Note: the PDK is modified. The flow below ran on ASAP7 with modified .lib files, in which the cells' delays, pin capacitances and power were randomly rescaled. The results are therefore not those of the original ASAP7. The other PDK files (.lef, .gds, wire RC) are unchanged.

==> src/rtl/opi_xfer_seq.sv <==
`default_nettype none
// +--------------------------------------------------------------------------+
// | opi_xfer_seq                                                             |
// | Octal-SPI transmit-path transaction sequencer: cmd/addr/dummy/data       |
// | phases into the 32b->8b gearbox, plus chip-select tail and CS-high time. |
// | Revision: 1.0                                                            |
// +--------------------------------------------------------------------------+
module opi_xfer_seq #(
    parameter int LEN_W    = 8,
    parameter int DUMMY_W  = 5,
    parameter int TAIL_CYC = 3,
    parameter int CSH_CYC  = 2
) (
    input  logic               clkin50,
    input  logic               reset,
    input  logic               req_valid,
    output logic               req_ready,
    input  logic               req_write,
    input  logic [15:0]        req_cmd,
    input  logic [31:0]        req_addr,
    input  logic [LEN_W-1:0]   req_len,
    input  logic [DUMMY_W-1:0] req_dummy,
    input  logic               wdata_valid,
    input  logic [31:0]        wdata,
    output logic               wdata_ready,
    output logic               phy_strobe,
    output logic               phy_lo16b,
    output logic [31:0]        phy_din,
    output logic               cs_n,
    output logic               rx_en,
    output logic               busy,
    output logic               done,
    output logic               err_underrun
);

    // One shared phase counter, wide enough for the 2*len read window,
    // the dummy run and the tail/CS-high intervals.
    localparam int c_w_a   = (LEN_W + 1 > DUMMY_W) ? LEN_W + 1 : DUMMY_W;
    localparam int c_w_b   = ($clog2(TAIL_CYC) > $clog2(CSH_CYC)) ? $clog2(TAIL_CYC) : $clog2(CSH_CYC);
    localparam int c_cnt_w = (c_w_a > c_w_b) ? c_w_a : c_w_b;

    localparam logic [c_cnt_w-1:0] c_tail_last = c_cnt_w'(TAIL_CYC - 1);
    localparam logic [c_cnt_w-1:0] c_csh_last  = c_cnt_w'(CSH_CYC - 1);
    localparam logic [c_cnt_w-1:0] c_cnt_one   = c_cnt_w'(1);
    localparam logic [LEN_W-1:0]   c_word_one  = LEN_W'(1);

    localparam logic [3:0] c_s_idle  = 4'd0;
    localparam logic [3:0] c_s_cmd   = 4'd1;
    localparam logic [3:0] c_s_gap   = 4'd2;
    localparam logic [3:0] c_s_addr  = 4'd3;
    localparam logic [3:0] c_s_dummy = 4'd4;
    localparam logic [3:0] c_s_wdata = 4'd5;
    localparam logic [3:0] c_s_rdata = 4'd6;
    localparam logic [3:0] c_s_tail  = 4'd7;
    localparam logic [3:0] c_s_csh   = 4'd8;

    logic [3:0]         r_state;
    logic [3:0]         r_gap_next;
    logic [c_cnt_w-1:0] r_cnt;
    logic [LEN_W-1:0]   r_words;
    logic               r_rdy_en;
    logic               r_err;
    logic               r_write;
    logic [15:0]        r_cmd;
    logic [31:0]        r_addr;
    logic [LEN_W-1:0]   r_len;
    logic [DUMMY_W-1:0] r_dummy;

    logic [3:0]         w_data_state;
    logic [c_cnt_w-1:0] w_dummy_last;
    logic [c_cnt_w-1:0] w_rd_last;

    assign w_data_state = (r_len == '0) ? c_s_tail : (r_write ? c_s_wdata : c_s_rdata);
    assign w_dummy_last = c_cnt_w'(r_dummy) - c_cnt_one;
    assign w_rd_last    = c_cnt_w'({r_len, 1'b0}) - c_cnt_one;

    always_ff @(posedge clkin50) begin
        if (reset) begin
            r_state    <= c_s_idle;
            r_gap_next <= c_s_idle;
            r_cnt      <= '0;
            r_words    <= '0;
            r_rdy_en   <= 1'b0;
            r_err      <= 1'b0;
            r_write    <= 1'b0;
            r_cmd      <= '0;
            r_addr     <= '0;
            r_len      <= '0;
            r_dummy    <= '0;
        end else begin
            r_rdy_en <= 1'b1;
            case (r_state)
                c_s_idle: begin
                    if (req_valid && r_rdy_en) begin
                        r_write <= req_write;
                        r_cmd   <= req_cmd;
                        r_addr  <= req_addr;
                        r_len   <= req_len;
                        r_dummy <= req_dummy;
                        r_words <= req_len;
                        r_err   <= 1'b0;
                        r_cnt   <= '0;
                        r_state <= c_s_cmd;
                    end
                end
                c_s_cmd: begin
                    r_gap_next <= c_s_addr;
                    r_state    <= c_s_gap;
                end
                c_s_addr: begin
                    r_gap_next <= (r_dummy != '0) ? c_s_dummy : w_data_state;
                    r_state    <= c_s_gap;
                end
                c_s_gap: begin
                    r_cnt   <= '0;
                    r_state <= r_gap_next;
                end
                c_s_dummy: begin
                    if (r_cnt == w_dummy_last) begin
                        r_cnt   <= '0;
                        r_state <= w_data_state;
                    end else begin
                        r_cnt <= r_cnt + c_cnt_one;
                    end
                end
                c_s_wdata: begin
                    // An empty slot is an underrun: hold the slot open until data shows up.
                    if (wdata_valid) begin
                        r_words    <= r_words - c_word_one;
                        r_gap_next <= (r_words == c_word_one) ? c_s_tail : c_s_wdata;
                        r_state    <= c_s_gap;
                    end else begin
                        r_err <= 1'b1;
                    end
                end
                c_s_rdata: begin
                    if (r_cnt == w_rd_last) begin
                        r_cnt   <= '0;
                        r_state <= c_s_tail;
                    end else begin
                        r_cnt <= r_cnt + c_cnt_one;
                    end
                end
                c_s_tail: begin
                    if (r_cnt == c_tail_last) begin
                        r_cnt   <= '0;
                        r_state <= c_s_csh;
                    end else begin
                        r_cnt <= r_cnt + c_cnt_one;
                    end
                end
                c_s_csh: begin
                    if (r_cnt == c_csh_last) begin
                        r_cnt   <= '0;
                        r_state <= c_s_idle;
                    end else begin
                        r_cnt <= r_cnt + c_cnt_one;
                    end
                end
                default: begin
                    r_cnt   <= '0;
                    r_state <= c_s_idle;
                end
            endcase
        end
    end

    // Gearbox controls decode straight from state so the write word and its
    // ready land in the same cycle as wdata_valid.
    always_comb begin
        phy_strobe  = 1'b0;
        phy_lo16b   = 1'b0;
        phy_din     = '0;
        wdata_ready = 1'b0;
        rx_en       = 1'b0;
        case (r_state)
            c_s_cmd: begin
                phy_strobe = 1'b1;
                phy_lo16b  = 1'b1;
                phy_din    = {16'h0000, r_cmd};
            end
            c_s_addr: begin
                phy_strobe = 1'b1;
                phy_din    = {r_addr[15:0], r_addr[31:16]};
            end
            c_s_wdata: begin
                if (wdata_valid) begin
                    phy_strobe  = 1'b1;
                    phy_din     = wdata;
                    wdata_ready = 1'b1;
                end
            end
            c_s_rdata: begin
                rx_en = 1'b1;
            end
            default: begin
                phy_strobe = 1'b0;
            end
        endcase
    end

    assign cs_n         = (r_state == c_s_idle) || (r_state == c_s_csh);
    assign busy         = (r_state != c_s_idle);
    assign req_ready    = (r_state == c_s_idle) && r_rdy_en;
    assign done         = (r_state == c_s_csh) && (r_cnt == '0);
    assign err_underrun = r_err;

endmodule
`default_nettype wire

==> config.mk <==
export PLATFORM = asap7
export DESIGN_NAME = opi_xfer_seq
export DESIGN_NICKNAME = d
export VERILOG_FILES = /design/src/rtl/opi_xfer_seq.sv
export SDC_FILE = /design/constraint.sdc
export NUM_CORES = 1
export LEC_CHECK = 0
export ABC_AREA = 1
export BUFFER_PORTS_ARGS = -buffer_cell BUFx3_ASAP7_75t_R
export CAP_MARGIN = 20
export CORE_UTILIZATION = 50
export CORNER = TC
export CTS_BUF_LIST = BUFx4_ASAP7_75t_R
export DETAILED_ROUTE_END_ITERATION = 10
export PLACE_DENSITY = 0.86
export SYNTH_ARGS = -nofsm -noshare
export SYNTH_HDL_FRONTEND = slang
export SYNTH_SLANG_ARGS = --single-unit
export TC_NLDM_LIB_FILES = /design/modified/asap7sc7p5t_AO_RVT_TT_nldm_211120.lib /design/modified/asap7sc7p5t_INVBUF_RVT_TT_nldm_220122.lib /design/modified/asap7sc7p5t_OA_RVT_TT_nldm_211120.lib /design/modified/asap7sc7p5t_SIMPLE_RVT_TT_nldm_211120.lib /design/modified/asap7sc7p5t_SEQ_RVT_TT_nldm_220123.lib
==> constraint.sdc <==
# times in ps, capacitances in fF
create_clock -name clkin50 -period 1005 [get_ports clkin50]
set_input_delay 50.25 -clock clkin50 [delete_from_list [all_inputs] [get_ports clkin50]]
set_output_delay 50.25 -clock clkin50 [all_outputs]
set_load 5 [all_outputs]
==> asap7_excerpts/config.mk <==
# Some lines of asap7/config.mk
# A value set with ?= is a default, which the design's own settings replace.
export DONT_USE_CELLS          = *x1p*_ASAP7* *xp*_ASAP7*
export DONT_USE_CELLS          += SDF* ICG*
export PLACE_DENSITY ?= 0.60
export MIN_ROUTING_LAYER       ?= M2
export MIN_CLK_ROUTING_LAYER   ?= M4
export MAX_ROUTING_LAYER       ?= M7
==> asap7_excerpts/tech.lef <==
# Some lines of asap7/lef/asap7_tech_1x_201209.lef
LAYER M1
  TYPE ROUTING ;
  DIRECTION VERTICAL ;
  PITCH 0.036 ;
  WIDTH 0.018 ;
END M1
LAYER M2
  TYPE ROUTING ;
  DIRECTION HORIZONTAL ;
  WIDTH 0.018 ;
  PITCH 0.045 0.036 ;
END M2
LAYER M3
  TYPE ROUTING ;
  DIRECTION VERTICAL ;
  PITCH 0.036 ;
  WIDTH 0.018 ;
END M3
LAYER M4
  TYPE ROUTING ;
  DIRECTION HORIZONTAL ;
  PITCH 0.048 ;
  WIDTH 0.024 ;
END M4
LAYER M5
  TYPE ROUTING ;
  DIRECTION VERTICAL ;
  PITCH 0.048 ;
  WIDTH 0.024 ;
END M5
LAYER M6
  TYPE ROUTING ;
  DIRECTION HORIZONTAL ;
  PITCH 0.064 ;
  WIDTH 0.032 ;
END M6
LAYER M7
  TYPE ROUTING ;
  DIRECTION VERTICAL ;
  PITCH 0.064 ;
  WIDTH 0.032 ;
  TYPE ROUTING ;
  DIRECTION VERTICAL ;
END M7
# Some lines of asap7/lef/asap7sc7p5t_28_R_1x_220121a.lef
SITE asap7sc7p5t
  CLASS CORE ;
  SIZE 0.054 BY 0.270 ;
END asap7sc7p5t
==> asap7_excerpts/setRC.tcl <==
# Some lines of asap7/setRC.tcl
# Resistance in kohm and capacitance in fF, per um of wire. Final timing uses extracted values instead.
set_layer_rc -layer M2 -resistance 4.62311E-02 -capacitance 1.84542E-01
set_layer_rc -layer M3 -resistance 3.63251E-02 -capacitance 1.53955E-01
set_layer_rc -layer M4 -resistance 2.03083E-02 -capacitance 1.89434E-01
set_layer_rc -layer M5 -resistance 1.93005E-02 -capacitance 1.71593E-01
set_layer_rc -layer M6 -resistance 1.18619E-02 -capacitance 1.76146E-01
set_layer_rc -layer M7 -resistance 1.25311E-02 -capacitance 1.47030E-01
set_wire_rc -signal -resistance 3.23151E-02 -capacitance 1.73323E-01
set_wire_rc -clock -resistance 5.13971E-02 -capacitance 1.44549E-01
==> asap7_excerpts/modified/cells.lib <==
/* Modified .lib (not the original ASAP7 values) */
/* An excerpt, not the whole library; the values are the modified ones that the flow read. Cells:
   for some kinds of gate, the type with the most instances after synthesis of run 1. Some cells of
   the worst setup path after synthesis of run 1 are included. Some of that path's arcs have their
   delay table, with only the index points near the path's slews and loads. Of an arc's conditions,
   only those that set its delay on the path are kept. The other tables are samples, cut to their
   first index points. All files have the units and conditions of the first. Everything else is left
   out. */
/* /design/modified/asap7sc7p5t_AO_RVT_TT_nldm_211120.lib (modified) */
library (asap7sc7p5t_AO_RVT_TT_nldm_211120) {
  delay_model : table_lookup;
  capacitive_load_unit (1,ff);
  leakage_power_unit : "1pW";
  time_unit : "1ps";
  voltage_unit : "1V";
  nom_voltage : 0.7;
  lu_table_template (delay_template_7x7_x1) {
    variable_1 : input_net_transition;
    variable_2 : total_output_net_capacitance;
  }
  cell (AO32x1_ASAP7_75t_R) {
    area : 0.11664;
    leakage_power () {
      value : 147.496;
    }
    pin (Y) {
      direction : output;
      function : "(A1 * A2 * A3) + (B1 * B2)";
      max_capacitance : 46.08;
    }
    pin (A1) {
      direction : input;
      capacitance : 0.643071;
    }
    pin (A2) {
      direction : input;
      capacitance : 0.533596;
    }
    pin (A3) {
      direction : input;
      capacitance : 0.595619;
    }
    pin (B1) {
      direction : input;
      capacitance : 0.567105;
    }
    pin (B2) {
      direction : input;
      capacitance : 0.51345;
    }
  }
  cell (AOI21x1_ASAP7_75t_R) {
    area : 0.11664;
    pin (Y) {
      direction : output;
      function : "(!A1 * !B) + (!A2 * !B)";
      max_capacitance : 23.04;
      timing () {
        related_pin : "A2";
        timing_sense : negative_unate;
        timing_type : combinational;
        cell_rise (delay_template_7x7_x1) {
          index_1 ("20, 40");
          index_2 ("0.36, 0.72, 1.44");
          values ( \
            "19.4518, 22.0214, 26.7847", \
            "24.4519, 27.5752, 33.3155" \
          );
        }
      }
    }
    pin (A1) {
      direction : input;
      capacitance : 1.42403;
    }
    pin (A2) {
      direction : input;
      capacitance : 1.23301;
    }
    pin (B) {
      direction : input;
      capacitance : 1.45199;
    }
  }
}
/* /design/modified/asap7sc7p5t_INVBUF_RVT_TT_nldm_220122.lib (modified) */
library (asap7sc7p5t_INVBUF_RVT_TT_nldm_211120) {
  lu_table_template (delay_template_7x7_x1) {
    variable_1 : input_net_transition;
    variable_2 : total_output_net_capacitance;
  }
  cell (BUFx12f_ASAP7_75t_R) {
    area : 0.26244;
    pin (Y) {
      direction : output;
      function : "A";
      max_capacitance : 368.64;
      timing () {
        related_pin : "A";
        timing_sense : positive_unate;
        timing_type : combinational;
        cell_rise (delay_template_7x7_x1) {
          index_1 ("20, 40, 80, 160");
          index_2 ("11.52, 23.04");
          values ( \
            "36.4282, 43.6357", \
            "44.3238, 51.6771", \
            "55.2054, 62.6142", \
            "69.7302, 77.5378" \
          );
        }
      }
    }
    pin (A) {
      direction : input;
      capacitance : 2.41317;
    }
  }
  cell (BUFx2_ASAP7_75t_R) {
    area : 0.0729;
    leakage_power () {
      value : 125.512;
    }
    pin (Y) {
      direction : output;
      function : "A";
      max_capacitance : 92.16;
    }
    pin (A) {
      direction : input;
      capacitance : 0.550307;
    }
  }
  cell (INVx1_ASAP7_75t_R) {
    area : 0.04374;
    leakage_power () {
      value : 62.9253;
    }
    pin (Y) {
      direction : output;
      function : "!A";
      max_capacitance : 46.08;
      timing () {
        related_pin : "A";
        timing_sense : negative_unate;
        timing_type : combinational;
        cell_rise (delay_template_7x7_x1) {
          index_1 ("5, 10");
          index_2 ("0.72, 1.44, 2.88");
          values ( \
            "9.4628, 13.4825, 21.3384", \
            "11.9181, 15.9138, 23.7187" \
          );
        }
      }
    }
    pin (A) {
      direction : input;
      capacitance : 0.867899;
    }
  }
}
/* /design/modified/asap7sc7p5t_OA_RVT_TT_nldm_211120.lib (modified) */
library (asap7sc7p5t_OA_RVT_TT_nldm_211120) {
  lu_table_template (delay_template_7x7_x1) {
    variable_1 : input_net_transition;
    variable_2 : total_output_net_capacitance;
  }
  power_lut_template (power_template_7x7_x1) {
    variable_1 : input_transition_time;
    variable_2 : total_output_net_capacitance;
  }
  cell (OA21x2_ASAP7_75t_R) {
    area : 0.10206;
    leakage_power () {
      value : 183.157;
    }
    pin (Y) {
      direction : output;
      function : "(A1 * B) + (A2 * B)";
      max_capacitance : 92.16;
      internal_power () {
        related_pin : "B";
        when : "(!A1 * A2)";
        rise_power (power_template_7x7_x1) {
          index_1 ("5, 10, 20");
          index_2 ("1.44, 2.88, 5.76");
          values ( \
            "0.197377, 0.206915, 0.216592", \
            "0.193169, 0.20242, 0.212344", \
            "0.188414, 0.192696, 0.203475" \
          );
        }
      }
    }
    pin (A1) {
      direction : input;
      capacitance : 0.671168;
    }
    pin (A2) {
      direction : input;
      capacitance : 0.707718;
    }
    pin (B) {
      direction : input;
      capacitance : 0.692911;
    }
  }
  cell (OAI21x1_ASAP7_75t_R) {
    area : 0.11664;
    pin (Y) {
      direction : output;
      function : "(!A1 * !A2) + (!B)";
      max_capacitance : 46.08;
      timing () {
        related_pin : "B";
        timing_sense : negative_unate;
        timing_type : combinational;
        when : "(!A1 * A2)";
        cell_fall (delay_template_7x7_x1) {
          index_1 ("10, 20, 40");
          index_2 ("0.72, 1.44, 2.88");
          values ( \
            "15.6065, 18.8932, 25.6019", \
            "19.7446, 23.86, 30.8031", \
            "25.4058, 30.9152, 39.8494" \
          );
        }
      }
    }
    pin (A1) {
      direction : input;
      capacitance : 1.346;
    }
    pin (A2) {
      direction : input;
      capacitance : 1.15252;
    }
    pin (B) {
      direction : input;
      capacitance : 1.51333;
    }
  }
}
/* /design/modified/asap7sc7p5t_SIMPLE_RVT_TT_nldm_211120.lib (modified) */
library (asap7sc7p5t_SIMPLE_RVT_TT_nldm_211120) {
  lu_table_template (delay_template_7x7_x1) {
    variable_1 : input_net_transition;
    variable_2 : total_output_net_capacitance;
  }
  power_lut_template (power_template_7x7_x1) {
    variable_1 : input_transition_time;
    variable_2 : total_output_net_capacitance;
  }
  cell (AND2x2_ASAP7_75t_R) {
    area : 0.08748;
    leakage_power () {
      value : 209.7;
    }
    pin (Y) {
      direction : output;
      function : "(A * B)";
      max_capacitance : 92.16;
      timing () {
        related_pin : "A";
        timing_sense : positive_unate;
        timing_type : combinational;
        cell_rise (delay_template_7x7_x1) {
          index_1 ("5, 10");
          index_2 ("1.44, 2.88");
          values ( \
            "29.8248, 35.3245", \
            "31.6839, 37.167" \
          );
        }
      }
    }
    pin (A) {
      direction : input;
      capacitance : 0.579991;
    }
    pin (B) {
      direction : input;
      capacitance : 0.631586;
    }
  }
  cell (NAND2x1_ASAP7_75t_R) {
    area : 0.08748;
    leakage_power () {
      value : 144.152;
    }
    pin (Y) {
      direction : output;
      function : "(!A) + (!B)";
      max_capacitance : 46.08;
      internal_power () {
        related_pin : "B";
        rise_power (power_template_7x7_x1) {
          index_1 ("5, 10, 20");
          index_2 ("0.72, 1.44, 2.88");
          values ( \
            "0.170628, 0.177415, 0.182912", \
            "0.163915, 0.169233, 0.175384", \
            "0.157274, 0.161321, 0.16745" \
          );
        }
      }
    }
    pin (A) {
      direction : input;
      capacitance : 1.52488;
    }
    pin (B) {
      direction : input;
      capacitance : 1.52511;
    }
  }
  cell (NAND2x2_ASAP7_75t_R) {
    area : 0.1458;
    pin (Y) {
      direction : output;
      function : "(!A) + (!B)";
      max_capacitance : 92.16;
      timing () {
        related_pin : "A";
        timing_sense : negative_unate;
        timing_type : combinational;
        cell_rise (delay_template_7x7_x1) {
          index_1 ("20, 40, 80");
          index_2 ("1.44, 2.88, 5.76");
          values ( \
            "18.3059, 21.8673, 28.707", \
            "24.7928, 29.5816, 37.5407", \
            "33.8165, 40.5771, 51.3002" \
          );
        }
      }
    }
    pin (A) {
      direction : input;
      capacitance : 2.95996;
    }
    pin (B) {
      direction : input;
      capacitance : 3.14086;
    }
  }
  cell (NOR2x1_ASAP7_75t_R) {
    area : 0.08748;
    leakage_power () {
      value : 115.709;
    }
    pin (Y) {
      direction : output;
      function : "(!A * !B)";
      max_capacitance : 46.08;
      timing () {
        related_pin : "B";
        timing_sense : negative_unate;
        timing_type : combinational;
        cell_fall (delay_template_7x7_x1) {
          index_1 ("20, 40, 80");
          index_2 ("0.72, 1.44");
          values ( \
            "16.7054, 21.2128", \
            "21.848, 27.9914", \
            "28.8694, 37.1235" \
          );
        }
      }
    }
    pin (A) {
      direction : input;
      capacitance : 1.00136;
    }
    pin (B) {
      direction : input;
      capacitance : 1.01718;
    }
  }
  cell (OR3x1_ASAP7_75t_R) {
    area : 0.08748;
    leakage_power () {
      value : 114.592;
    }
    pin (Y) {
      direction : output;
      function : "(A) + (B) + (C)";
      max_capacitance : 46.08;
      timing () {
        related_pin : "A";
        timing_sense : positive_unate;
        timing_type : combinational;
        cell_rise (delay_template_7x7_x1) {
          index_1 ("5, 10, 20");
          index_2 ("0.72, 1.44");
          values ( \
            "14.3691, 17.6742", \
            "16.1788, 19.4777", \
            "19.2838, 22.5907" \
          );
        }
      }
    }
    pin (A) {
      direction : input;
      capacitance : 0.757132;
    }
    pin (B) {
      direction : input;
      capacitance : 0.707919;
    }
    pin (C) {
      direction : input;
      capacitance : 0.708285;
    }
  }
  cell (XOR2x2_ASAP7_75t_R) {
    area : 0.16038;
    leakage_power () {
      value : 256.046;
    }
    pin (Y) {
      direction : output;
      function : "(A * !B) + (!A * B)";
      max_capacitance : 92.16;
      timing () {
        related_pin : "A";
        timing_sense : positive_unate;
        timing_type : combinational;
        when : "!B";
        cell_rise (delay_template_7x7_x1) {
          index_1 ("5, 10");
          index_2 ("1.44, 2.88");
          values ( \
            "41.4352, 48.4624", \
            "43.6051, 50.6275" \
          );
        }
      }
    }
    pin (A) {
      direction : input;
      capacitance : 0.95767;
    }
    pin (B) {
      direction : input;
      capacitance : 1.01091;
    }
  }
}
/* /design/modified/asap7sc7p5t_SEQ_RVT_TT_nldm_220123.lib (modified) */
library (asap7sc7p5t_SEQ_RVT_TT_nldm_220123) {
  lu_table_template (delay_template_7x7) {
    variable_1 : input_net_transition;
    variable_2 : total_output_net_capacitance;
  }
  power_lut_template (passive_power_template_7x1) {
    variable_1 : input_transition_time;
  }
  cell (DFFHQNx1_ASAP7_75t_R) {
    area : 0.2916;
    leakage_power () {
      value : 248.116;
    }
    pin (QN) {
      direction : output;
      function : "IQN";
      max_capacitance : 46.08;
      timing () {
        related_pin : "CLK";
        timing_sense : non_unate;
        timing_type : rising_edge;
        cell_fall (delay_template_7x7) {
          index_1 ("5, 10");
          index_2 ("1.44, 2.88, 5.76");
          values ( \
            "69.8682, 81.344, 98.4923", \
            "72.2658, 83.7427, 100.892" \
          );
        }
      }
    }
    pin (CLK) {
      direction : input;
      capacitance : 0.707357;
      internal_power () {
        when : "(!D * !QN)";
        fall_power (passive_power_template_7x1) {
          index_1 ("5, 10, 20");
          values ( \
            "0.436116, 0.433508, 0.429025" \
          );
        }
      }
    }
    pin (D) {
      direction : input;
      capacitance : 0.832645;
    }
    ff (IQN,IQNN) {
      clocked_on : "CLK";
      next_state : "!D";
    }
  }
}
Results with the modified .lib:
## Word level (Yosys, flattened, before mapping)

Cells that the tools add are included.

| word-level totals | value |
|---|---|
| word-level logic and storage cells | 88 |
| bits in registers | 89 |

| cells by class | value |
|---|---|
| equality and inequality tests | 20 |
| bitwise logic cells | 1 |
| mux-type cells | 33 |
| reductions and logical operators | 19 |
| add/subtract/negate cells | 4 |

Operators by type and width:

| cell | number |
|---|---|
| $pmux 32 s3 | 1 |
| $pmux 9 s6 | 1 |
| $mux 9 | 5 |
| $mux 32 | 1 |
| $pmux 4 s8 | 1 |
| $mux 4 | 7 |
| $eq 9x9->1 | 2 |
| $eq 4x3->1 const B | 4 |
| $mux 8 | 2 |
| $pmux 8 s2 | 1 |
| $ne 2x2->1 const B | 7 |
| $pmux 4 s3 | 1 |
| $add 9x1->9 const B | 1 |
| $eq 9x1->1 const B | 1 |
| $eq 9x2->1 const B | 1 |
| $logic_not 9->1 | 1 |
| $sub 9x1->9 const B | 1 |
| $eq 4x2->1 const B | 2 |
| $eq 8x1->1 const B | 1 |
| $logic_not 8->1 | 1 |
| $mux 2 | 4 |
| $sub 8x1->8 const B | 1 |
| $mux 1 | 7 |
| $reduce_and 2->1 | 3 |
| 16 further kinds | 20 |

## Logic depth before layout (Yosys ltp)

Gate-level depths: netlist of run 1.

| logic depth | value |
|---|---|
| depth in word-level cells | 4 |
| mapped depth | 14 |
| depth with buffers taken out | 12 |

## Least setup slack after synthesis of run 1

No wires, ideal clock.

| path | value |
|---|---|
| kind | register to register |
| start point | register r_len[0] |
| end point | register r_cnt[1] |
| library setup time | 24.4 ps |
| arrival | 543.0 ps |
| cell stages (with the launch flop) | 15 |
| required time | 980.6 ps |
| path slack | 437.6 ps |
| cell sequence | DFFHQNx1 BUFx12f NAND2x2 BUFx12f OAI21x1 NAND2x1 NOR2x1 NOR2x1 NOR2x1 NAND2x1 NOR3x1 OAI21x1 BUFx12f OAI21x1 AOI21x1 |

| between the ends | value |
|---|---|
| word-level cells in the longest chain between the ends | 4 |

Ends and longest elaborated chain:

| item | line | text |
|---|---|---|
| start, declared | 66 | `logic [LEN_W-1:0] r_len;` |
| start signal, assigned | 98 | `r_len <= req_len;` |
| $sub 9x1->9 | 75 | `assign w_rd_last = c_cnt_w'({r_len, 1'b0}) - c_cnt_one;` |
| $eq 9x9->1 | 137 | `if (r_cnt == w_rd_last) begin` |
| $mux 9 | 137 |  |
| $pmux 9 s6 | 92 | `case (r_state)` |
| end signal, assigned | 141 | `r_cnt <= r_cnt + c_cnt_one;` |
| end signal, assigned | 149 | `r_cnt <= r_cnt + c_cnt_one;` |
| end signal, assigned | 157 | `r_cnt <= r_cnt + c_cnt_one;` |
| end, declared | 59 | `logic [c_cnt_w-1:0] r_cnt;` |

No other way between the ends.
A chain may end at the register's enable or synchronous reset.

## Final worst setup path of run 1

Ends and elaborated chain as after synthesis.

## The excerpt's cells in the synthesized netlist of run 1

Instances and area:

| library cell | number | total area (µm²) |
|---|---|---|
| OA21x2 | 130 | 13.268 |
| INVx1 | 101 | 4.418 |
| DFFHQNx1 | 88 | 25.661 |
| NAND2x1 | 52 | 4.549 |
| BUFx2 | 38 | 2.770 |
| NOR2x1 | 37 | 3.237 |
| AO32x1 | 32 | 3.732 |
| AOI21x1 | 32 | 3.732 |
| OAI21x1 | 22 | 2.566 |
| OR3x1 | 16 | 1.400 |
| AND2x2 | 12 | 1.050 |
| XOR2x2 | 6 | 0.962 |
| BUFx12f | 3 | 0.787 |
| NAND2x2 | 2 | 0.292 |
| types not in the excerpt (20) | 90 | 10.177 |
| total | 661 | 78.601 |

## Cell delays on the worst setup path before layout of run 1

No wires, ideal clock.

| launch | value |
|---|---|
| kind | register to register |
| launch clock arrival | 0.0 ps |

Arc by arc:

| library cell | timing arc | transitions | input transition (ps) | output load (fF) | arc delay (ps) | output arrival (ps) |
|---|---|---|---|---|---|---|
| DFFHQNx1 | CLK -> QN | rise -> fall | 0.0 | 2.41 | 75.2 | 75.2 |
| BUFx12f | A -> Y | fall -> fall | 43.8 | 10.51 | 48.6 | 123.8 |
| NAND2x2 | A -> Y | fall -> rise | 20.5 | 4.01 | 24.7 | 148.6 |
| BUFx12f | A -> Y | rise -> rise | 30.5 | 11.56 | 40.6 | 189.2 |
| OAI21x1 | A2 -> Y | rise -> fall | 23.3 | 3.99 | 34.6 | 223.7 |
| NAND2x1 | B -> Y | fall -> rise | 58.4 | 2.03 | 34.9 | 258.6 |
| NOR2x1 | B -> Y | rise -> fall | 39.0 | 1.01 | 24.1 | 282.7 |
| NOR2x1 | B -> Y | fall -> rise | 39.4 | 0.96 | 24.5 | 307.3 |
| NOR2x1 | A -> Y | rise -> fall | 29.9 | 1.53 | 27.9 | 335.2 |
| NAND2x1 | B -> Y | fall -> rise | 29.0 | 1.32 | 21.8 | 357.0 |
| NOR3x1 | A -> Y | rise -> fall | 28.0 | 1.15 | 23.9 | 380.9 |
| OAI21x1 | A2 -> Y | fall -> rise | 34.7 | 4.72 | 53.8 | 434.7 |
| BUFx12f | A -> Y | rise -> rise | 82.8 | 13.99 | 57.3 | 492.0 |
| OAI21x1 | B -> Y | rise -> fall | 28.8 | 1.23 | 25.6 | 517.6 |
| AOI21x1 | A2 -> Y | fall -> rise | 29.0 | 0.83 | 25.3 | 543.0 |

| end of the path | value |
|---|---|
| arrival | 543.0 ps |
| required time | 980.6 ps |
| path slack | 437.6 ps |

Results with the modified .lib:
==> flow_metrics.tcl, run 1 <==
set metrics [dict create \
    areaGrowthSynthToFinish_pct 27.2 \
    drt_first_pass_iters 4 \
    top_layer "M5" \
    place_hpwl_um 1220 \
    nets 987 \
    clkLatencyLatePin_ps 121 \
    drv_slew 0 \
    grt_pass1_wl_um 3050 \
    setup_viol 0 \
    portBuffers 138 \
    power.total_w 0.000340 \
    finalCritPeriodShare 0.741 \
    critPathMaxStageDelay_ps 144 \
    synth_area_um2 78.6 \
    final_antenna_net_count 0 \
    cts.sinks 88 \
    rsz0062_at_grt "false" \
    finalClockSkew_ps 10.7 \
    layout_commonest_cell "BUFx3" \
    ys_seq_area_frac 0.326 \
    n_antenna_cell 0 \
    die_area_um2 211 \
    multi_input_area_um2 44.0 \
    place.gp.congestion 0.579 \
    worst_pin_slew_ps 273 \
    postCtsHoldBufs 121 \
    hold_viol 0 \
    rows 46 \
    cts-htree-levels 3 \
    viasPerCell 6.89 \
    grt_max_degree 52 \
    die_w_um 14.5 \
    syn_area_per_cell_um2 0.119 \
    outcome "finished, final reports clean" \
    start_util 0.507 \
    ioPinCount 139 \
    period_minus_slack_ps 745 \
    max_clock_freq_ghz 1.34 \
    clk_pin_slew_ps 61 \
    cts-resized-gates 0 \
    layout.cells.non_filler 986 \
    end_kind "flop" \
    yosysWarnings 1 \
    dr_wl_m3_um 910 \
    fin_tns_setup_ps 0 \
    maxCapViolCount 0 \
    cts-root-buf "BUFx4" \
    drt_iter0_markers 122 \
    cts_tree "done" \
    crit_chain "NAND2x2 > NOR2x1 > NOR2x1 > OAI21x1 > NAND2x1 > NOR2x1 > NAND2x1 > NOR3x1 > OAI21x1 > OAI21x1 > AOI21x1" \
    wl_m2_um 654 \
    setup_ws_ps 260 \
    track_usage 0.110 \
    cp_slowest_cell "DFFHQNx1" \
    grt_overflow 0 \
    synth_seq_cells 88 \
    routedWlPerCell_um 1.89 \
    cp.arrival_ps 839 \
    p_leak_nw 105 \
    synthCells 661 \
    dpl.cell_count 848 \
    route.m4.wl_um 242 \
    vias 6798 \
    die_y_um 14.5 \
    worstPathRequired_ps 1099 \
    worstSetupStartpointType "flop" \
    min_path_type "in2reg" \
    critPathKind "reg2reg" \
    drive_above_1_share 0.508 \
    relSlewSlack 0.148 \
    core_area_um2 155 \
    vdd_drop_max_v 0.000998 \
    power.density_mw_per_mm2 3400 \
    ff_latch_area_um2 25.7 \
    final_cell_mix "BUFx3, OA21x2, BUFx2, INVx1, DFFHQNx1" \
    wirelength_um 1870 \
    n_fill_cell 696 \
    cts_setup_buffers 0 \
    place_ws_ps 283 \
    grt_pass1_vias 6538 \
    worst-path-buf-inv 0 \
    cts_buffers 9 \
    cp_max_fo 12 \
    synthesis.nets 759 \
    synth.distinct_cells 34 \
    critical_path.top_delay_family "simple AND/OR/NAND/NOR gates" \
    drcViolationCount 0 \
    clock_path_buffers 2 \
]
==> path summary, 6_finish.rpt <==
path	from	end	slack (ps)	depth (start not counted)
worst max-delay path	r_len[0]	r_cnt[1]	260	11
worst max register to register	r_len[0]	r_cnt[1]	260	11
worst min-delay path	reset	r_state[2]	6	2
worst min register to register	r_gap_next[0]	r_gap_next[0]	92	1
==> layer usage <==
metal,up-vias,GRT usage
M1,2690,-
M2,3507,0.232
M3,520,0.226
M4,81,0.0505
M5,0,0.0280
M6,0,0
M7,-,0
==> cell usage after synthesis <==
cell	instances	share of area
AND2x2	12	0.013
AND2x4	1	0.0019
AND3x1	3	0.0033
AND4x1	3	0.0039
AND5x1	1	0.0015
AO21x1	25	0.028
AO221x1	4	0.0074
AO32x1	32	0.047
AOI211x1	2	0.0045
AOI21x1	32	0.047
AOI221x1	1	0.0026
AOI22x1	1	0.0019
BUFx12f	3	0.010
BUFx2	38	0.035
BUFx3	5	0.0056
BUFx6f	2	0.0037
DFFHQNx1	88	0.33
INVx1	101	0.056
INVx2	3	0.0022
INVx3	1	0.00093
NAND2x1	52	0.058
NAND2x2	2	0.0037
NAND3x1	8	0.016
NOR2x1	37	0.041
NOR2x2	4	0.0074
NOR3x1	5	0.010
OA211x2	7	0.010
OA21x2	130	0.17
OA22x2	1	0.0019
OAI21x1	22	0.033
OR2x2	4	0.0045
OR3x1	16	0.018
OR4x1	9	0.012
XOR2x2	6	0.012
==> cells by family after synthesis <==
family                    Yosys count  share of synthesized area
buffers and inverters             153                      0.114
xor gates and xnor gates            6                     0.0122
DFF                                88                      0.326
and+or+nand+nor                   157                      0.195
AOI/OAI and AO/OA                 257                      0.353
==> worst register-to-register path, stage by stage (launching register included) <==
cell      delay, ps
DFFHQNx1        144
NAND2x2          90
NOR2x1           68
NOR2x1           46
OAI21x1          32
NAND2x1          26
NOR2x1           25
NAND2x1          23
NOR3x1           25
OAI21x1         136
OAI21x1          65
AOI21x1          37
==> power by group <==
group          internal [W]  leakage (nW)  total (W)  switching, W
combinational     0.0000673          81.9   0.000159     0.0000917
clock             0.0000214          1.84  0.0000744     0.0000530
sequential        0.0000952          21.3   0.000107     0.0000115
==> area by class of cell <==
cell class	count	area share
clock inverters	7	0.00598
inverters	105	0.0473
repair buffers	265	0.214
clock buffers	9	0.00919
flip-flops and latches	88	0.257
well taps	92	0.0268
multi-input cells	420	0.440
==> through the flow <==
stage / hold WS (ps) / cell area, um^2 / utilization
floorplan: 71.7 / 78.6 / -
global placement: 93.7 / 89.6 / 0.578
detailed placement: 94.7 / 89.6 / 0.578
CTS: 1.98 / 99.9 / 0.645
global route: 5.82 / 100 / 0.645
finish: 6.03 / 100 / 0.645
==> state kept, by name (all words and copies together), names as in the netlist, 3 cells and up <==
| name | cells |
|---|---|
| r_addr | 32 |
| r_cmd | 16 |
| r_cnt | 9 |
| r_len | 8 |
| r_words | 8 |
| r_dummy | 5 |
| r_state | 4 |
| r_gap_next | 3 |
(Power assumes the default switching activity.)
==> run 2: changes to the inputs <==
- clock period: 1005 -> 730 ps (I/O delays scaled with it)
Results with the modified .lib:
==> run 2 against run 1 <==
Against the previous run:
- combinational power grew 40%
- worst hold slack gained 2.0 ps
- design area grew 1.1%
- critical path type is now reg2out
==> flow_metrics.tcl, run 2 (synthesized netlist as in run 1, its figures left out) <==
set metrics [dict create \
    outcome "finished, final reports clean" \
    clk_pin_slew_ps 55 \
    clock_path_buffers 2 \
    grt_max_degree 43 \
    fin_tns_setup_ps 0 \
    cts-root-buf "BUFx4" \
    portBuffers 138 \
    min_path_type "in2reg" \
    hold_viol 0 \
    place.gp.congestion 0.592 \
    cts.sinks 88 \
    clkLatencyLatePin_ps 118 \
    cts-resized-gates 0 \
    cts_tree "done" \
    fin_area_um2 101 \
    core_area_um2 155 \
    place_area_um2 90.2 \
    die_area_um2 211 \
    n_antenna_cell 0 \
    vias 7022 \
    rsz0062_at_grt "false" \
    setup_viol 0 \
    grt_pass1_vias 6671 \
    worst_pin_slew_ps 225 \
    drt_first_pass_iters 4 \
    nets 999 \
    grt_pass1_wl_um 3210 \
    n_fill_cell 685 \
    critPathKind "reg2out" \
    drive_above_1_share 0.514 \
    drv_slew 0 \
    finalClockSkew_ps 8.50 \
    vdd_drop_max_v 0.00133 \
    top_usage_layer "M3" \
    viasPerCell 7.04 \
    m3_usage 0.244 \
    cp.arrival_ps 652 \
    place_ws_ps 85.9 \
    grtUsagem2 0.242 \
    final_antenna_net_count 0 \
    worstPathRequired_ps 694 \
    drcViolationCount 0 \
    setup_ws_ps 41.3 \
    power.density_mw_per_mm2 4660 \
    largest_reg_flops 32 \
    die_w_um 14.5 \
    grt_overflow 0 \
    worstSetupStartpointType "flop" \
    p_leak_nw 106 \
    relSlewSlack 0.297 \
    die_y_um 14.5 \
    areaGrowthSynthToFinish_pct 28.6 \
    layout_commonest_cell "BUFx3" \
    use_m4 0.0518 \
    ioPinCount 139 \
    cts_buffers 9 \
    cts-htree-levels 3 \
    place_hpwl_um 1270 \
    wirelength_um 2020 \
    max_clock_freq_ghz 1.45 \
    rows 46 \
    routedWlPerCell_um 2.02 \
    finalCritPeriodShare 0.943 \
    track_usage 0.117 \
    start_util 0.507 \
    maxCapViolCount 0 \
    cp_max_fo 42 \
    period_minus_slack_ps 689 \
    end_kind "output port" \
    final_cell_mix "BUFx3, OA21x2, BUFx2, INVx1, DFFHQNx1" \
    largest_registers "r_addr x32, r_cmd x16, r_cnt x9" \
    drt_iter0_markers 213 \
    top_register "r_addr" \
]
[run 2: area by class of cell]
type                            count  area (um^2)  share of cell area
Clock buffer                       11         1.12              0.0111
Clock inverter                      5        0.408             0.00404
Inverter                          105         4.72              0.0467
Multi-Input combinational cell    420         44.0               0.435
Sequential cell                    88         25.7               0.254
Tap cell                           92         2.68              0.0265
Timing Repair Buffer              277         22.5               0.222
[run 2: layer usage]
metal | vias up | routed length, um
M7 | - | 0
M6 | 0 | 0
M5 | 0 | 68
M4 | 86 | 264
M3 | 576 | 1010
M2 | 3646 | 671
M1 | 2714 | -
[run 2: critical path, stage by stage (launching register included)]
cell and delay (ps):
DFFHQNx1 97, INVx1 44, NAND2x1 54, NOR2x2 46
BUFx3 102, AO32x1 89, AO21x1 45, BUFx3 47
[run 2: final timing paths]
kind | slack, ps | start | depth (start not counted) | endpoint
setup / recovery | 41 | r_state[2] | 7 | phy_din[0]
hold / removal | 8 | req_addr[12] | 4 | r_addr[12]
setup reg to reg | 73 | r_len[1] | 12 | r_cnt[1]
hold reg to reg | 92 | r_gap_next[0] | 1 | r_gap_next[0]
[run 2: power breakdown]
group          internal, W  switching, W  total [W]
clock            0.0000333     0.0000678   0.000101
combinational    0.0000940      0.000129   0.000223
sequential        0.000131     0.0000152   0.000146
total             0.000258      0.000212   0.000471
[run 2: metrics by stage]
step	hold WS, ps	total power, W	util	std cells
after floorplan	57.9	0.000328	-	661
after global placement	83.7	0.000356	0.582	854
after detailed placement	84.1	0.000358	0.582	854
after CTS	2.26	0.000467	0.650	993
after global routing	0.0291	0.000484	0.652	998
final	7.98	0.000471	0.652	998
[run 2: timing repair]
action,4_1_cts,5_1_grt
endpoints found under the setup margin,0,0
hold buffers,123,5
endpoints found under the hold margin,80,5
setup buffers,0,0
==> run 3: changes to the inputs <==
- CTS_BUF_LIST: BUFx4_ASAP7_75t_R -> BUFx16f_ASAP7_75t_R
Results with the modified .lib:
==> run 3 against run 2 <==
Against the previous run:
- combinational power decreased by 4%
- highest routed layer unchanged
- design area decreased by 3.2%
- critical path type is now reg2reg
- clock-buffer cell count decreased by 2
- flip-flop and latch count unchanged
- clock skew decreased by 0.20 ps
- sequential power about the same
- first-iteration DRC count decreased by 46%
- clock power increased by 74%
- fmax increased by 5.9%
==> flow_metrics.tcl, run 3 (synthesized netlist as in run 1, its figures left out) <==
set metrics [dict create \
    cts_buffers 9 \
    vdd_drop_max_v 0.00173 \
    dpl.cell_count 854 \
    n_antenna_cell 0 \
    nets 929 \
    relSlewSlack 0.328 \
    multi_input_area_um2 44.0 \
    worstHoldStart "req_len[3]" \
    clk_pin_slew_ps 23 \
    grt_overflow 0 \
    cp_max_fo 12 \
    n_fill_cell 744 \
    ioPinCount 139 \
    grt_pass1_wl_um 2960 \
    r2r_start "r_len[1]" \
    clkLatencyLatePin_ps 84 \
    cp.arrival_ps 706 \
    drive_above_1_share 0.471 \
    fin_tns_setup_ps 0 \
    drv_slew 0 \
    place.gp.congestion 0.592 \
    drcViolationCount 0 \
    largest_registers "r_addr x32, r_cmd x16, r_cnt x9" \
    die_w_um 14.5 \
    power.density_mw_per_mm2 5490 \
    fin_util 0.631 \
    power.share.clock 0.327 \
    rrSetupSlack_ps 79 \
    cts_tree "done" \
    routedWlPerCell_um 1.97 \
    finalCritPeriodShare 0.891 \
    cts-root-buf "BUFx16f" \
    p_leak_nw 105 \
    ff_latch_area_um2 25.7 \
    areaGrowthSynthToFinish_pct 24.4 \
    portBuffers 138 \
    combPwrFrac 0.400 \
    layout_commonest_cell "BUFx3" \
    drt_first_pass_iters 4 \
    clock_path_buffers 2 \
    switchingPower_w 0.000220 \
    wirelength_um 1830 \
    final_cell_mix "BUFx3, OA21x2, INVx1, DFFHQNx1, BUFx2" \
    period_minus_slack_ps 651 \
    hold_viol 0 \
    setup_viol 0 \
    rows 46 \
    die_y_um 14.5 \
    r2r-end "r_cnt[1]" \
    finalClockSkew_ps 8.30 \
    switching_share 0.409 \
    cts_setup_buffers 0 \
    end_kind "flop" \
    largest_reg_flops 32 \
    min_to "r_len[3]" \
    core_area_um2 155 \
    drt_iter0_markers 116 \
    max_clock_freq_ghz 1.54 \
    final_antenna_net_count 0 \
    worstSetupStartpointType "flop" \
    rsz0062_at_grt "false" \
    die_area_um2 211 \
    start_util 0.507 \
    cts.sinks 88 \
    viasPerCell 7.11 \
    p_int_w 0.000317 \
    critPathKind "reg2reg" \
    hold_depth 2 \
    min_path_type "in2reg" \
    cts-htree-levels 3 \
    power_frac_seq 0.273 \
    maxCapViolCount 0 \
    layout.cells.non_filler 928 \
    worst_pin_slew_ps 215 \
    grt_pass1_vias 6304 \
    top_register "r_addr" \
    track_usage 0.107 \
    vias 6602 \
    place_hpwl_um 1270 \
    worstPathRequired_ps 785 \
    grt_max_degree 43 \
    reg2reg_depth 12 \
    outcome "finished, final reports clean" \
]
## run 3: power by group through the flow
stage	clock network (W)	logic [W]	registers [W]
floorplan	0	0.000180	0.000147
global placement	0	0.000205	0.000151
detailed placement	0	0.000207	0.000151
CTS	0.000176	0.000214	0.000146
global route	0.000180	0.000223	0.000148
finish	0.000176	0.000215	0.000146
## run 3: timing repair
item,CTS,global route
hold buffers,57,1
resized for setup,0,0
hold endpoints to repair,57,1
## run 3: cell type report
cell class | instances | area share
multi-input combinational | 420 | 0.450
clock inverter | 7 | 0.00507
inverter | 105 | 0.0483
clock buffer | 9 | 0.0295
timing repair buffer | 207 | 0.178
sequential | 88 | 0.262
tap | 92 | 0.0274
## run 3: critical path, stage by stage, from the launching register on
cell and delay, ps:
DFFHQNx1 120, NAND2x2 79, NOR2x1 67, NOR2x1 47, OAI21x1 31, NAND2x1 25
NOR2x1 25, NAND2x1 23, NOR3x1 25, OAI21x1 27, BUFx3 77, OAI21x1 42
AOI21x1 30
## run 3: through the flow
step	instance area, um^2	power, W	setup slack [ps]	hold WS (ps)
final	97.8	0.000537	79.4	3.10
after floorplan	78.6	0.000328	163	57.9
after CTS	97.7	0.000536	81.1	0.703
after detailed placement	90.2	0.000358	85.9	84.1
after global placement	90.2	0.000356	92.5	83.7
after global routing	97.8	0.000551	57.3	0.266
## run 3: worst max path at each step
| stage | startpoint | to | slack (ps) | cells after the start |
|---|---|---|---|---|
| 2_1_floorplan | r_len[0] | r_cnt[1] | 163 | 14 |
| 3_5_place_dp | r_state[2] | r_cnt[0] | 86 | 9 |
| 3_3_place_gp | r_state[2] | r_cnt[0] | 93 | 9 |
| 6_report | r_len[1] | r_cnt[1] | 79 | 12 |
| 5_1_grt | r_len[1] | r_cnt[1] | 57 | 12 |
| 4_1_cts | r_len[1] | r_cnt[1] | 81 | 12 |
## run 3: layer usage
metal	wire length, um	global-route usage	share of wire	vias up
M7	0	0	0	-
M2	640	0.228	0.35	3476
M5	60	0.0264	0.033	0
M1	-	-	-	2574
M4	243	0.0545	0.13	82
M3	880	0.211	0.48	470
M6	0	0	0	0
